**src/rtl/fifo_dc_ram.sv**
```systemverilog
// rtl/fifo_dc_ram.sv - 2**N x W simple dual-port array, synchronous write, asynchronous read
module fifo_dc_ram #(
  parameter int W = 8,
  parameter int N = 4
) (
  input  logic         clk,
  input  logic         we_int,
  input  logic [N-1:0] waddr,
  input  logic [W-1:0] wd,
  input  logic [N-1:0] raddr,
  output logic [W-1:0] q
);

  localparam int DEPTH = 2**N;

  // Deliberately not reset so the array maps onto plain storage.
  logic [W-1:0] mem [DEPTH];

  always_ff @(posedge clk) begin
    if (we_int) begin
      mem[waddr] <= wd;
    end
  end

  assign q = mem[raddr];

endmodule

```
**src/rtl/fifo_dc.sv**
```systemverilog
// rtl/fifo_dc.sv - single-clock show-ahead FIFO; sticky ovf/udf flags built only with FIFO_DC_ERR_EN
module fifo_dc #(
  parameter int W = 8,
  parameter int N = 4
) (
  input  logic         clk,
  input  logic         rst,
  input  logic         we,
  input  logic [W-1:0] wd,
  input  logic         re,
  output logic [W-1:0] rd,
  output logic         full,
  output logic         empty,
  output logic [N:0]   count,
  output logic         ovf,
  output logic         udf
);

  logic [N:0]   wptr;
  logic [N:0]   rptr;
  logic [W-1:0] q;
  logic         wr_ok;
  logic         rd_ok;

  // The extra MSB on each pointer separates full from empty when the addresses match.
  assign empty = (wptr == rptr);
  assign full  = (wptr[N-1:0] == rptr[N-1:0]) && (wptr[N] != rptr[N]);
  assign count = wptr - rptr;

  assign wr_ok = we && !full;
  assign rd_ok = re && !empty;

  always_ff @(posedge clk) begin
    if (rst) begin
      wptr <= '0;
      rptr <= '0;
    end else begin
      if (wr_ok) begin
        wptr <= wptr + 1'b1;
      end
      if (rd_ok) begin
        rptr <= rptr + 1'b1;
      end
    end
  end

  fifo_dc_ram #(
    .W(W),
    .N(N)
  ) u_ram (
    .clk    (clk),
    .we_int (wr_ok),
    .waddr  (wptr[N-1:0]),
    .wd     (wd),
    .raddr  (rptr[N-1:0]),
    .q      (q)
  );

  assign rd = empty ? '0 : q;

`ifdef FIFO_DC_ERR_EN
  logic ovf_q;
  logic udf_q;

  always_ff @(posedge clk) begin
    if (rst) begin
      ovf_q <= 1'b0;
      udf_q <= 1'b0;
    end else begin
      if (we && full) begin
        ovf_q <= 1'b1;
      end
      if (re && empty) begin
        udf_q <= 1'b1;
      end
    end
  end

  assign ovf = ovf_q;
  assign udf = udf_q;
`else
  assign ovf = 1'b0;
  assign udf = 1'b0;
`endif

endmodule

```
**config.mk**
```make
export PLATFORM = asap7
export DESIGN_NAME = fifo_dc
export DESIGN_NICKNAME = d
export VERILOG_FILES = /design/src/rtl/fifo_dc_ram.sv /design/src/rtl/fifo_dc.sv
export SDC_FILE = /design/constraint.sdc
export NUM_CORES = 1
export LEC_CHECK = 0
export BUFFER_PORTS_ARGS = -buffer_cell BUFx2_ASAP7_75t_R
export CAP_MARGIN = 20
export CORE_UTILIZATION = 56
export CORNER = WC
export DETAILED_ROUTE_END_ITERATION = 16
export GPL_TIMING_DRIVEN = 0
export PLACE_DENSITY_LB_ADDON = 0.25
export SLEW_MARGIN = 20
export SYNTH_ARGS = -nofsm -noshare
export SYNTH_HDL_FRONTEND = slang
export SYNTH_SLANG_ARGS = --single-unit
```
**constraint.sdc**
```tcl
# times in ps, capacitances in fF
create_clock -name clk -period 460 [get_ports clk]
set_input_delay 23 -clock clk [delete_from_list [all_inputs] [get_ports clk]]
set_output_delay 23 -clock clk [all_outputs]
set_load 5 [all_outputs]
```
==> results.py, run 1 <==
metrics = {
    "placement": {
        "numPortBuffers": 26,
        "globalplace.congestion": 0.611,
        "postPlaceCellArea_sq_um": 107,
        "dpl.hpwl_um": 1650,
    },
    "drt": {
        "antenna_left": 0,
        "first_iter_violations": 269,
        "detailed_route_wire_length_um": 2680,
        "drt_drc_violations_left": 0,
        "drtPass1Iterations": 4,
        "detail_route.vias_per_cell": 7.53,
        "total_number_of_vias": 7798,
        "detail_route.wl_per_cell_um": 2.59,
    },
    "floorplan": {
        "num_rows": 49,
        "ioPinCount": 29,
        "fp.dieW_um": 15.5,
        "core_region_sq_um": 177,
        "die_h_um": 15.5,
        "design.die.area_sq_um": 239,
        "start_util": 0.572,
    },
    "sta": {
        "fin_worst_skew_ps": 8.42,
        "maxSlewViolCount": 0,
        "final.hold.worst_slack_ps": 3.90,
        "timing.final.setup_violations": 144,
        "totalNegativeSetupSlack_ps": -5402,
        "period_needed_ps": 569,
        "worst_slew_margin_rel": 0.595,
        "hold_viol_final": 0,
        "rsz0062_at_grt": "yes",
        "fmax_ghz": 1.76,
        "layout_worst_path_cycle_share": 1.24,
        "fin_ws_ps": -109,
        "max_slew.worst_pin.slew_ps": 130,
    },
    "clock_network": {
        "cts_inserted_buffers": 17,
        "ctsRootBufferMaster": "BUFx4_ASAP7_75t_R",
        "clk_latency_ps": 127,
        "tritoncts_clock_tree": "done",
        "clk_transition_reported_paths_ps": 27,
        "buffers_from_clock_root_to_sink_at_most": 2,
        "htreeDepth": 4,
        "clock_sink_count": 142,
    },
    "final_layout": {
        "layout_nets": 938,
        "multi_input_comb_area_sq_um": 53.7,
        "final.fill_count": 739,
        "post_route_cells_drive_above_1_share": 0.481,
        "diodes": 0,
        "design_area_sq_um": 133,
        "flow.area_growth_from_synthesis_pct": 30.7,
        "layout.area.seq_sq_um": 41.4,
    },
    "global_routing": {
        "overflow_left_after_global_routing": 0,
        "first_pass_grt_wire_length_um": 3910,
        "grt_pass1_vias": 7023,
        "maximum_number_of_pins_on_one_net_before_global_route_repair": 17,
        "grtUsageTotal": 0.133,
    },
    "job": {
        "timing.max_cap.violations": 0,
    },
    "pwr": {
        "cellLeakagePower_nw": 2100,
        "power_density_nw_per_um2": 7670,
        "total_power_w": 0.00102,
        "vdd.ir_drop.worst_mv": 3.37,
    },
    "setup_path": {
        "critPathMaxFanout": 7,
        "worstSetupEndpointType": "output port",
        "cp.required_ps": 437,
        "timing.critical_path.from_type": "register",
        "worst_path_arrival_time_ps": 546,
        "criticalPathCategory": "reg -> out",
    },
    "synthesis": {
        "syn-cell-area_sq_um": 101,
        "ys_ff_latch": 142,
        "avgSynthCellArea_sq_um": 0.131,
        "yosysSeqAreaShare": 0.408,
        "synthesis.instances": 777,
        "yosys_warnings": 1,
        "ys_types": 37,
    },
    "outcome": {
        "failed_checks": "negative setup slack",
        "run_status": "finished, violations left",
    },
    "min_path": {
        "hold_class": "in -> reg",
    },
}
cells in the mapped netlist:
cell	count	area share
AO22x1_ASAP7_75t_R	3	0.0039
BUFx2_ASAP7_75t_R	34	0.024
DFFHQNx1_ASAP7_75t_R	142	0.41
AND5x1_ASAP7_75t_R	2	0.0023
OR3x1_ASAP7_75t_R	1	0.00086
AOI221x1_ASAP7_75t_R	3	0.0060
AND5x2_ASAP7_75t_R	3	0.0086
BUFx3_ASAP7_75t_R	9	0.0078
INVx1_ASAP7_75t_R	64	0.028
OA211x2_ASAP7_75t_R	50	0.058
AO21x2_ASAP7_75t_R	6	0.0060
TIELOx1_ASAP7_75t_R	1	0.00043
XOR2x2_ASAP7_75t_R	7	0.011
NOR2x1_ASAP7_75t_R	108	0.093
XNOR2x1_ASAP7_75t_R	1	0.0017
NAND2x2_ASAP7_75t_R	2	0.0029
OA33x2_ASAP7_75t_R	3	0.0043
BUFx8_ASAP7_75t_R	3	0.0052
AO21x1_ASAP7_75t_R	119	0.10
BUFx12f_ASAP7_75t_R	8	0.021
OR5x2_ASAP7_75t_R	1	0.0013
OA21x2_ASAP7_75t_R	34	0.034
OAI21x1_ASAP7_75t_R	6	0.0069
AND4x2_ASAP7_75t_R	1	0.0012
OR5x1_ASAP7_75t_R	1	0.0012
AOI21x1_ASAP7_75t_R	3	0.0035
FAx1_ASAP7_75t_R	2	0.0040
AND2x2_ASAP7_75t_R	24	0.021
OR2x2_ASAP7_75t_R	9	0.0078
OR4x1_ASAP7_75t_R	11	0.011
AND4x1_ASAP7_75t_R	8	0.0081
BUFx4f_ASAP7_75t_R	1	0.0012
BUFx6f_ASAP7_75t_R	12	0.017
NAND2x1_ASAP7_75t_R	73	0.063
MAJx2_ASAP7_75t_R	2	0.0026
AND3x1_ASAP7_75t_R	15	0.013
XNOR2x2_ASAP7_75t_R	5	0.0079
what timing repair did:
action                                 4_1_cts  5_1_grt
hold buffers                                22        0
pin swaps                                   24       18
setup endpoints to repair                  136      148
setup buffers                               50       12
gates cloned                                23        2
resized for setup                          185       60
endpoints found under the hold margin       62        0
final cells by class:
| class | instances | area share |
|---|---|---|
| plain buffers | 59 | 0.0718 |
| clock buffers | 21 | 0.0362 |
| clock inverters | 11 | 0.0175 |
| inverters | 64 | 0.0230 |
| multi-input cells | 504 | 0.405 |
| flip-flops and latches | 142 | 0.312 |
| well taps | 98 | 0.0216 |
| tie cells | 2 | 0.000660 |
| repair buffers | 134 | 0.112 |
report_power, final:
group	switching, W	internal (W)	leakage [nW]
sequential	0.0000327	0.000353	456
combinational	0.000134	0.000171	1520
clock	0.000135	0.000188	123
per-stage QoR:
stage / util / worst slack, ps / cells
2_1_floorplan: - / -9.65 / 778
3_3_place_gp: 0.606 / -40.4 / 902
3_5_place_dp: 0.606 / -37.8 / 902
4_1_cts: 0.727 / -104 / 1023
5_1_grt: 0.748 / -121 / 1035
6_report: 0.748 / -109 / 1035
worst paths after layout:
kind | start | cells past startpoint | slack [ps] | endpoint
worst max register to register | wptr[0] | 11 | -59 | u_ram.mem[7][6]
worst min register to register | u_ram.mem[2][1] | 2 | 97 | u_ram.mem[2][1]
worst max-delay path | register | 8 | -109 | rd[6]
worst min-delay path | re | 5 | 4 | register
cell families (layout without fill, tap and decap cells):
group,Yosys count,count (layout),synth area share
buffers and inverters,131,289,0.104
other,1,2,0.000431
xor gates and xnor gates,13,13,0.0207
and+or+nand+nor,259,260,0.235
DFF,142,142,0.408
AOI/OAI and AO/OA,227,227,0.225
adders and majority gates,4,4,0.00661
state kept, by name, summed over array words and instances, names as in the netlist, named ones only:
register	flops
wptr	5
u_ram.mem	128
rptr	5
worst max-delay path: stages, from the launching register on:
cell,delay [ps]
DFFHQNx1_ASAP7_75t_R,87
BUFx6f_ASAP7_75t_R,47
BUFx12f_ASAP7_75t_R,36
BUFx12f_ASAP7_75t_R,24
NAND2x1_ASAP7_75t_R,12
OA211x2_ASAP7_75t_R,53
OA33x2_ASAP7_75t_R,61
OA211x2_ASAP7_75t_R,60
BUFx6f_ASAP7_75t_R,34
metal layers:
layer  vias up  part of all wire  GRT usage  wire, um
M5           4             0.029     0.0276        78
M1        2871                 -          -         -
M4          95              0.15     0.0497       398
M7           -                 0          0         0
M6           0           0.00037          0         1
M3         684              0.50      0.277      1340
M2        4144              0.32      0.291       862
cells in the final DEF (no fill, tap or decap), types with 4 or more instances in the layout:
cell type             synthesis  final
OAI21x1_ASAP7_75t_R           6      6
INVx5_ASAP7_75t_R             0      4
BUFx4_ASAP7_75t_R             0      5
AND4x1_ASAP7_75t_R            8      7
BUFx2_ASAP7_75t_R            34     75
AO21x1_ASAP7_75t_R          119    119
OA211x2_ASAP7_75t_R          50     50
NAND2x1_ASAP7_75t_R          73     63
XNOR2x2_ASAP7_75t_R           5      5
DFFHQNx1_ASAP7_75t_R        142    142
INVx1_ASAP7_75t_R            64     57
AND2x2_ASAP7_75t_R           24     24
BUFx12f_ASAP7_75t_R           8     26
BUFx6f_ASAP7_75t_R           12     66
AND3x1_ASAP7_75t_R           15     11
OR4x1_ASAP7_75t_R            11     11
AO21x2_ASAP7_75t_R            6      6
OR2x2_ASAP7_75t_R             9      9
NOR2x2_ASAP7_75t_R            0     54
BUFx4f_ASAP7_75t_R            1      4
BUFx10_ASAP7_75t_R            0     16
INVx6_ASAP7_75t_R             0      4
XOR2x2_ASAP7_75t_R            7      7
NOR2x1_ASAP7_75t_R          108     54
OA21x2_ASAP7_75t_R           34     34
BUFx3_ASAP7_75t_R             9     19
NAND2x2_ASAP7_75t_R           2     13
No activity file was read; power rests on OpenSTA's default activity.
==> inputs of run 2 (changes only) <==
--- a/config.mk
+++ b/config.mk
@@ -7,7 +7,7 @@
 export LEC_CHECK = 0
 export BUFFER_PORTS_ARGS = -buffer_cell BUFx2_ASAP7_75t_R
 export CAP_MARGIN = 20
-export CORE_UTILIZATION = 56
+export CORE_UTILIZATION = 25
 export CORNER = WC
 export DETAILED_ROUTE_END_ITERATION = 16
 export GPL_TIMING_DRIVEN = 0
==> run 2 against run 1 <==
- the flow still finishes with violations (negative setup slack)
- critical path depth is the same
- hold slack gained 3.0 ps
- die area grew 110%
- cell count rose by 4.0%
- sequential power barely moved
- core utilization shrank 42 points
- largest power group unchanged
- first-iteration DRC count fell by 45%
- worst setup slack worse by 3.1 ps
- combinational power shrank 6%
- sequential cell count stayed put
==> results.py, run 2 (synthesis results as in run 1) <==
metrics = {
    "sta": {
        "fmax_ghz": 1.75,
        "layout_worst_path_cycle_share": 1.24,
        "final.hold.worst_slack_ps": 6.87,
        "timing.final.setup_violations": 111,
        "totalNegativeSetupSlack_ps": -2899,
        "fin_ws_ps": -112,
        "period_needed_ps": 572,
        "rsz0062_at_grt": "yes",
        "fin_worst_skew_ps": 7.66,
        "hold_viol_final": 0,
        "max_slew.worst_pin.slew_ps": 103,
        "maxSlewViolCount": 0,
        "worst_slew_margin_rel": 0.679,
    },
    "final_layout": {
        "post_route_cells_drive_above_1_share": 0.478,
        "register_bank_with_the_most_flops": "u_ram.mem",
        "mostFrequentLayoutCell": "DFFHQNx1_ASAP7_75t_R",
        "final.fill_count": 1853,
        "multi_input_comb_area_sq_um": 53.5,
        "final-instance-count-excl-fill": 1076,
        "diodes": 0,
        "layout_common_cells": "DFFHQNx1_ASAP7_75t_R (141), AO21x1_ASAP7_75t_R (119), NAND2x1_ASAP7_75t_R (69)",
        "layout.area.seq_sq_um": 41.4,
        "largest_registers": "u_ram.mem: 128 flops, rptr: 5 flops, wptr: 5 flops",
        "layout_nets": 930,
        "largest_register_ff_count": 128,
        "flow.area_growth_from_synthesis_pct": 30.1,
    },
    "setup_path": {
        "worst_r2r_endpoint": "u_ram.mem[15][6]",
        "timing.critical_path.slowest_stage_cell": "DFFHQNx1_ASAP7_75t_R",
        "critPathMaxFanout": 10,
        "cp_slowest_stage_delay_ps": 80,
        "worst_path_arrival_time_ps": 549,
        "critPathMostFrequentCell": "OA211x2_ASAP7_75t_R",
        "reg2reg_depth": 10,
        "criticalPathCategory": "reg -> out",
        "timing.critical_path.from_type": "register",
        "cp.required_ps": 437,
        "worstSetupEndpointType": "output port",
        "reg2reg_from": "wptr[0]",
        "reg2reg_slack_ps": -33,
        "cp_cell_sequence": "BUFx6f, BUFx12f, NAND2x1, OA211x2, OA33x2, OA211x2, BUFx2, BUFx4f",
    },
    "drt": {
        "drtPass1Iterations": 4,
        "detailed_route_wire_length_um": 2700,
        "antenna_left": 0,
        "detail_route.wl_per_cell_um": 2.51,
        "total_number_of_vias": 7342,
        "drt_drc_violations_left": 0,
        "first_iter_violations": 149,
        "detail_route.vias_per_cell": 6.82,
    },
    "floorplan": {
        "start_util": 0.253,
        "design.die.area_sq_um": 490,
        "fp.dieW_um": 22.1,
        "die_h_um": 22.1,
        "core_region_sq_um": 401,
        "ioPinCount": 29,
        "num_rows": 74,
    },
    "clock_network": {
        "clk_latency_ps": 126,
        "ctsRootBufferMaster": "BUFx4_ASAP7_75t_R",
        "tritoncts_clock_tree": "done",
        "clock_sink_count": 142,
        "buffers_from_clock_root_to_sink_at_most": 2,
        "htreeDepth": 4,
        "clk_transition_reported_paths_ps": 22,
        "cts_inserted_buffers": 17,
    },
    "global_routing": {
        "overflow_left_after_global_routing": 0,
        "grtUsageTotal": 0.0680,
        "grt_pass1_vias": 6602,
        "maximum_number_of_pins_on_one_net_before_global_route_repair": 17,
        "first_pass_grt_wire_length_um": 3910,
    },
    "placement": {
        "globalplace.congestion": 0.566,
        "placed_cell_count": 952,
        "pre_cts_ws_ps": -49.7,
        "numPortBuffers": 26,
        "dpl.hpwl_um": 1790,
    },
    "min_path": {
        "hold_class": "in -> reg",
        "min_delay_worst_endpoint": "rptr[1]",
        "worstHoldStart": "re",
        "holdPathStages": 5,
    },
    "pwr": {
        "cellLeakagePower_nw": 2080,
        "total_power_w": 0.00100,
        "power_density_nw_per_um2": 7590,
        "vdd.ir_drop.worst_mv": 2.90,
    },
    "outcome": {
        "failed_checks": "negative setup slack",
        "run_status": "finished, violations left",
    },
    "job": {
        "timing.max_cap.violations": 0,
    },
}
==> run 2: cell types whose count changed in the layout (fill, tap and decap cells not counted), sizes merged <==
cell	delta
BUF	-1
CKINVDC	-5
INV	-2
NAND2	-1
==> run 2: repair_timing <==
item	CTS	global route
hold buffers	22	1
setup endpoints to repair	144	146
pin swaps	13	8
setup buffers	46	18
resized for setup	157	70
endpoints found under the hold margin	62	4
gates cloned	15	0
==> run 2: worst max-delay path by stage <==
stage                     startpoint         endpoint  slack [ps]  cells after the start
after floorplan              wptr[1]  u_ram.mem[5][5]         -10                      8
after global placement      register            rd[3]         -50                      7
after detailed placement    register            rd[3]         -50                      7
after CTS                   register            rd[5]        -114                      7
after global routing        register            rd[3]        -129                      8
final                       register            rd[3]        -112                      8
==> run 2: per-layer routing <==
layer	wire length (um)	GRT usage	share of wire
M6	0	0	0
M3	1280	0.131	0.47
M4	183	0.0203	0.068
M7	0	0	0
M2	1210	0.169	0.45
M5	27	0.0107	0.010
==> run 2: worst max-delay path, delay by kind of cell, from the launching register on <==
family                 cells  cell delay, ps
flip-flops                 1              80
buffers and inverters      4             141
AO/OA/AOI/OAI              3             183
AND/OR/NAND/NOR            1              13
==> run 2: report_power, final <==
part           switching, W  internal, W  total, W
clock              0.000117     0.000210  0.000327
combinational      0.000128     0.000160  0.000289
sequential        0.0000313     0.000353  0.000385
total              0.000276     0.000724   0.00100
==> run 2: per-stage QoR <==
stage	util	instance area (sq um)
6_report	0.329	132
4_1_cts	0.320	128
3_5_place_dp	0.271	109
5_1_grt	0.329	132
2_1_floorplan	-	103
3_3_place_gp	0.271	109
==> run 2: cell type report <==
| type | instances | area share |
|---|---|---|
| timing repair buffer | 128 | 0.109 |
| multi-input combinational | 503 | 0.406 |
| clock inverter | 4 | 0.00243 |
| tap | 148 | 0.0327 |
| clock buffer | 27 | 0.0440 |
| sequential | 142 | 0.314 |
| inverter | 64 | 0.0228 |
| buffer | 58 | 0.0686 |
| tie | 2 | 0.000663 |
==> inputs of run 3 (changes only) <==
--- a/config.mk
+++ b/config.mk
@@ -7,8 +7,11 @@
 export LEC_CHECK = 0
 export BUFFER_PORTS_ARGS = -buffer_cell BUFx2_ASAP7_75t_R
 export CAP_MARGIN = 20
+export CORE_ASPECT_RATIO = 1.1
+export CORE_MARGIN = 3
 export CORE_UTILIZATION = 25
 export CORNER = WC
+export CTS_BUF_LIST = BUFx8_ASAP7_75t_R
 export DETAILED_ROUTE_END_ITERATION = 16
 export GPL_TIMING_DRIVEN = 0
 export PLACE_DENSITY_LB_ADDON = 0.25
==> run 3 against run 2 <==
- the flow still finishes with violations (negative setup slack)
- fmax grew 8.0%
- sequential share of layout area grew 1.4 points
- worst setup slack improved by 42 ps
- via count fell by 0.76%
- global-route usage is 2.2 points lower
- power shrank 11%
- die area rose by 39%
- critical path type unchanged
==> results.py, run 3 (synthesis results as in run 1) <==
metrics = {
    "global_routing": {
        "overflow_left_after_global_routing": 0,
        "first_pass_grt_wire_length_um": 3800,
        "maximum_number_of_pins_on_one_net_before_global_route_repair": 17,
        "grtUsageTotal": 0.0455,
        "grt_pass1_vias": 6373,
    },
    "clock_network": {
        "htreeDepth": 4,
        "cts_inserted_buffers": 17,
        "clock_sink_count": 142,
        "ctsRootBufferMaster": "BUFx8_ASAP7_75t_R",
        "clk_latency_ps": 91,
        "tritoncts_clock_tree": "done",
        "clk_transition_reported_paths_ps": 26,
        "buffers_from_clock_root_to_sink_at_most": 2,
    },
    "pwr": {
        "total_power_w": 0.000895,
        "cellLeakagePower_nw": 1910,
        "power_density_nw_per_um2": 7080,
        "vdd.ir_drop.worst_mv": 2.86,
    },
    "floorplan": {
        "start_util": 0.254,
        "core_region_sq_um": 399,
        "die_h_um": 27.1,
        "fp.dieW_um": 25.2,
        "num_rows": 77,
        "design.die.area_sq_um": 684,
        "ioPinCount": 29,
    },
    "setup_path": {
        "reg2reg_slack_ps": -19,
        "cp_slowest_stage_delay_ps": 80,
        "timing.critical_path.slowest_stage_cell": "DFFHQNx1_ASAP7_75t_R",
        "worst_path_arrival_time_ps": 506,
        "worst_r2r_endpoint": "u_ram.mem[3][6]",
        "critical_path_end": "rd[6]",
        "worstSetupEndpointType": "output port",
        "cp.required_ps": 437,
        "reg2reg_from": "wptr[0]",
        "critPathMaxFanout": 10,
        "timing.critical_path.from_type": "register",
        "reg2reg_depth": 8,
        "criticalPathCategory": "reg -> out",
        "cp_cell_sequence": "BUFx6f, BUFx12f, NAND2x1, OA211x2, OA33x2, OA211x2, BUFx3, BUFx6f",
    },
    "placement": {
        "postPlaceCellArea_sq_um": 109,
        "globalplace.congestion": 0.568,
        "dpl.hpwl_um": 1850,
        "numPortBuffers": 26,
        "pre_cts_ws_ps": -40.0,
    },
    "sta": {
        "final.hold.worst_slack_ps": 11.4,
        "fin_worst_skew_ps": 5.91,
        "fmax_ghz": 1.89,
        "hold_viol_final": 0,
        "worst_slew_margin_rel": 0.684,
        "fin_ws_ps": -69.2,
        "maxSlewViolCount": 0,
        "layout_worst_path_cycle_share": 1.15,
        "rsz0062_at_grt": "yes",
        "timing.final.setup_violations": 86,
        "max_slew.worst_pin.slew_ps": 101,
        "period_needed_ps": 529,
    },
    "final_layout": {
        "mostFrequentLayoutCell": "DFFHQNx1_ASAP7_75t_R",
        "layout.area.seq_sq_um": 41.4,
        "largest_registers": "u_ram.mem: 128 flops, rptr: 5 flops, wptr: 5 flops",
        "post_route_cells_drive_above_1_share": 0.444,
        "largest_register_ff_count": 128,
        "layout_common_cells": "DFFHQNx1_ASAP7_75t_R (142), AO21x1_ASAP7_75t_R (119), NAND2x1_ASAP7_75t_R (71)",
        "register_bank_with_the_most_flops": "u_ram.mem",
        "diodes": 0,
        "layout_nets": 915,
        "final.fill_count": 1925,
        "fin_util": 0.317,
        "flow.area_growth_from_synthesis_pct": 24.6,
        "design_area_sq_um": 126,
        "multi_input_comb_area_sq_um": 52.3,
    },
    "outcome": {
        "failed_checks": "negative setup slack",
        "run_status": "finished, violations left",
    },
    "drt": {
        "total_number_of_vias": 7286,
        "drt_drc_violations_left": 0,
        "detail_route.wirelength.m2_um": 1220,
        "detailed_route_wire_length_um": 2750,
        "drtPass1Iterations": 4,
        "dr_wl_m3_um": 1340,
        "routed-wl-m4_um": 155,
        "first_iter_violations": 169,
        "detail_route.wl_per_cell_um": 2.58,
        "detail_route.vias_per_cell": 6.83,
        "antenna_left": 0,
    },
    "min_path": {
        "hold_class": "in -> reg",
    },
    "job": {
        "timing.max_cap.violations": 0,
    },
}
==> run 3: cell count changes in the layout (fill, tap and decap cells not counted), moves of 7 or more <==
| cell | previous run | this run |
|---|---|---|
| NOR2x1_ASAP7_75t_R | 47 | 70 |
| BUFx2_ASAP7_75t_R | 68 | 61 |
| NOR2x2_ASAP7_75t_R | 61 | 38 |
| BUFx12f_ASAP7_75t_R | 27 | 20 |
| BUFx8_ASAP7_75t_R | 0 | 18 |
| BUFx10_ASAP7_75t_R | 20 | 0 |
==> run 3: layout make-up <==
type | instances | area share
Multi-Input combinational cell | 505 | 0.414
Sequential cell | 142 | 0.328
Timing Repair Buffer | 109 | 0.0917
Buffer | 60 | 0.0708
Tap cell | 154 | 0.0355
Clock buffer | 18 | 0.0249
Inverter | 64 | 0.0241
Clock inverter | 13 | 0.0105
Tie cell | 2 | 0.000692
==> run 3: repair_timing <==
item                                    in CTS  in global routing
setup buffers                               38                 25
pin swaps                                   22                 11
hold buffers                                11                  0
gates resized for setup                    120                 58
cloned                                       8                  4
endpoints found under the setup margin     143                148
hold endpoints to repair                    50                  0
==> run 3: layer usage <==
metal / track usage / vias to the layer above / part of all wire
M1: - / 2827 / -
M2: 0.105 / 4178 / 0.44
M3: 0.0920 / 253 / 0.48
M4: 0.0141 / 28 / 0.056
M5: 0.00814 / 0 / 0.016
M6: 0 / 0 / 0
M7: 0 / - / 0
==> run 3: worst min-delay path by stage <==
stage,startpoint,end,slack (ps),cells after the start
2_1_floorplan,wd[5],u_ram.mem[3][5],36,1
3_3_place_gp,rst,wptr[3],77,3
3_5_place_dp,rst,wptr[3],77,3
4_1_cts,re,rptr[1],8,4
5_1_grt,wd[5],u_ram.mem[4][5],7,3
6_report,wd[0],u_ram.mem[7][0],11,3
==> run 3: stage by stage <==
step	setup TNS, ps	cells
floorplan	-129	778
global placement	-2083	958
detailed placement	-2220	958
CTS	-1817	1042
global route	-2319	1067
finish	-1332	1067
==> run 3: report_power, final <==
group | total [W] | leakage, nW | internal, W | switching, W
sequential | 0.000382 | 456 | 0.000353 | 0.0000286
combinational | 0.000279 | 1370 | 0.000151 | 0.000127
clock | 0.000234 | 77.2 | 0.000114 | 0.000120
total | 0.000895 | 1910 | 0.000619 | 0.000275
==> run 3: worst max-delay path, delay by kind of cell, from the launching register on <==
family / cells / cell delay [ps]
AOI/OAI and AO/OA: 3 / 180
buffers and inverters: 4 / 134
DFF: 1 / 80
and+or+nand+nor: 1 / 13
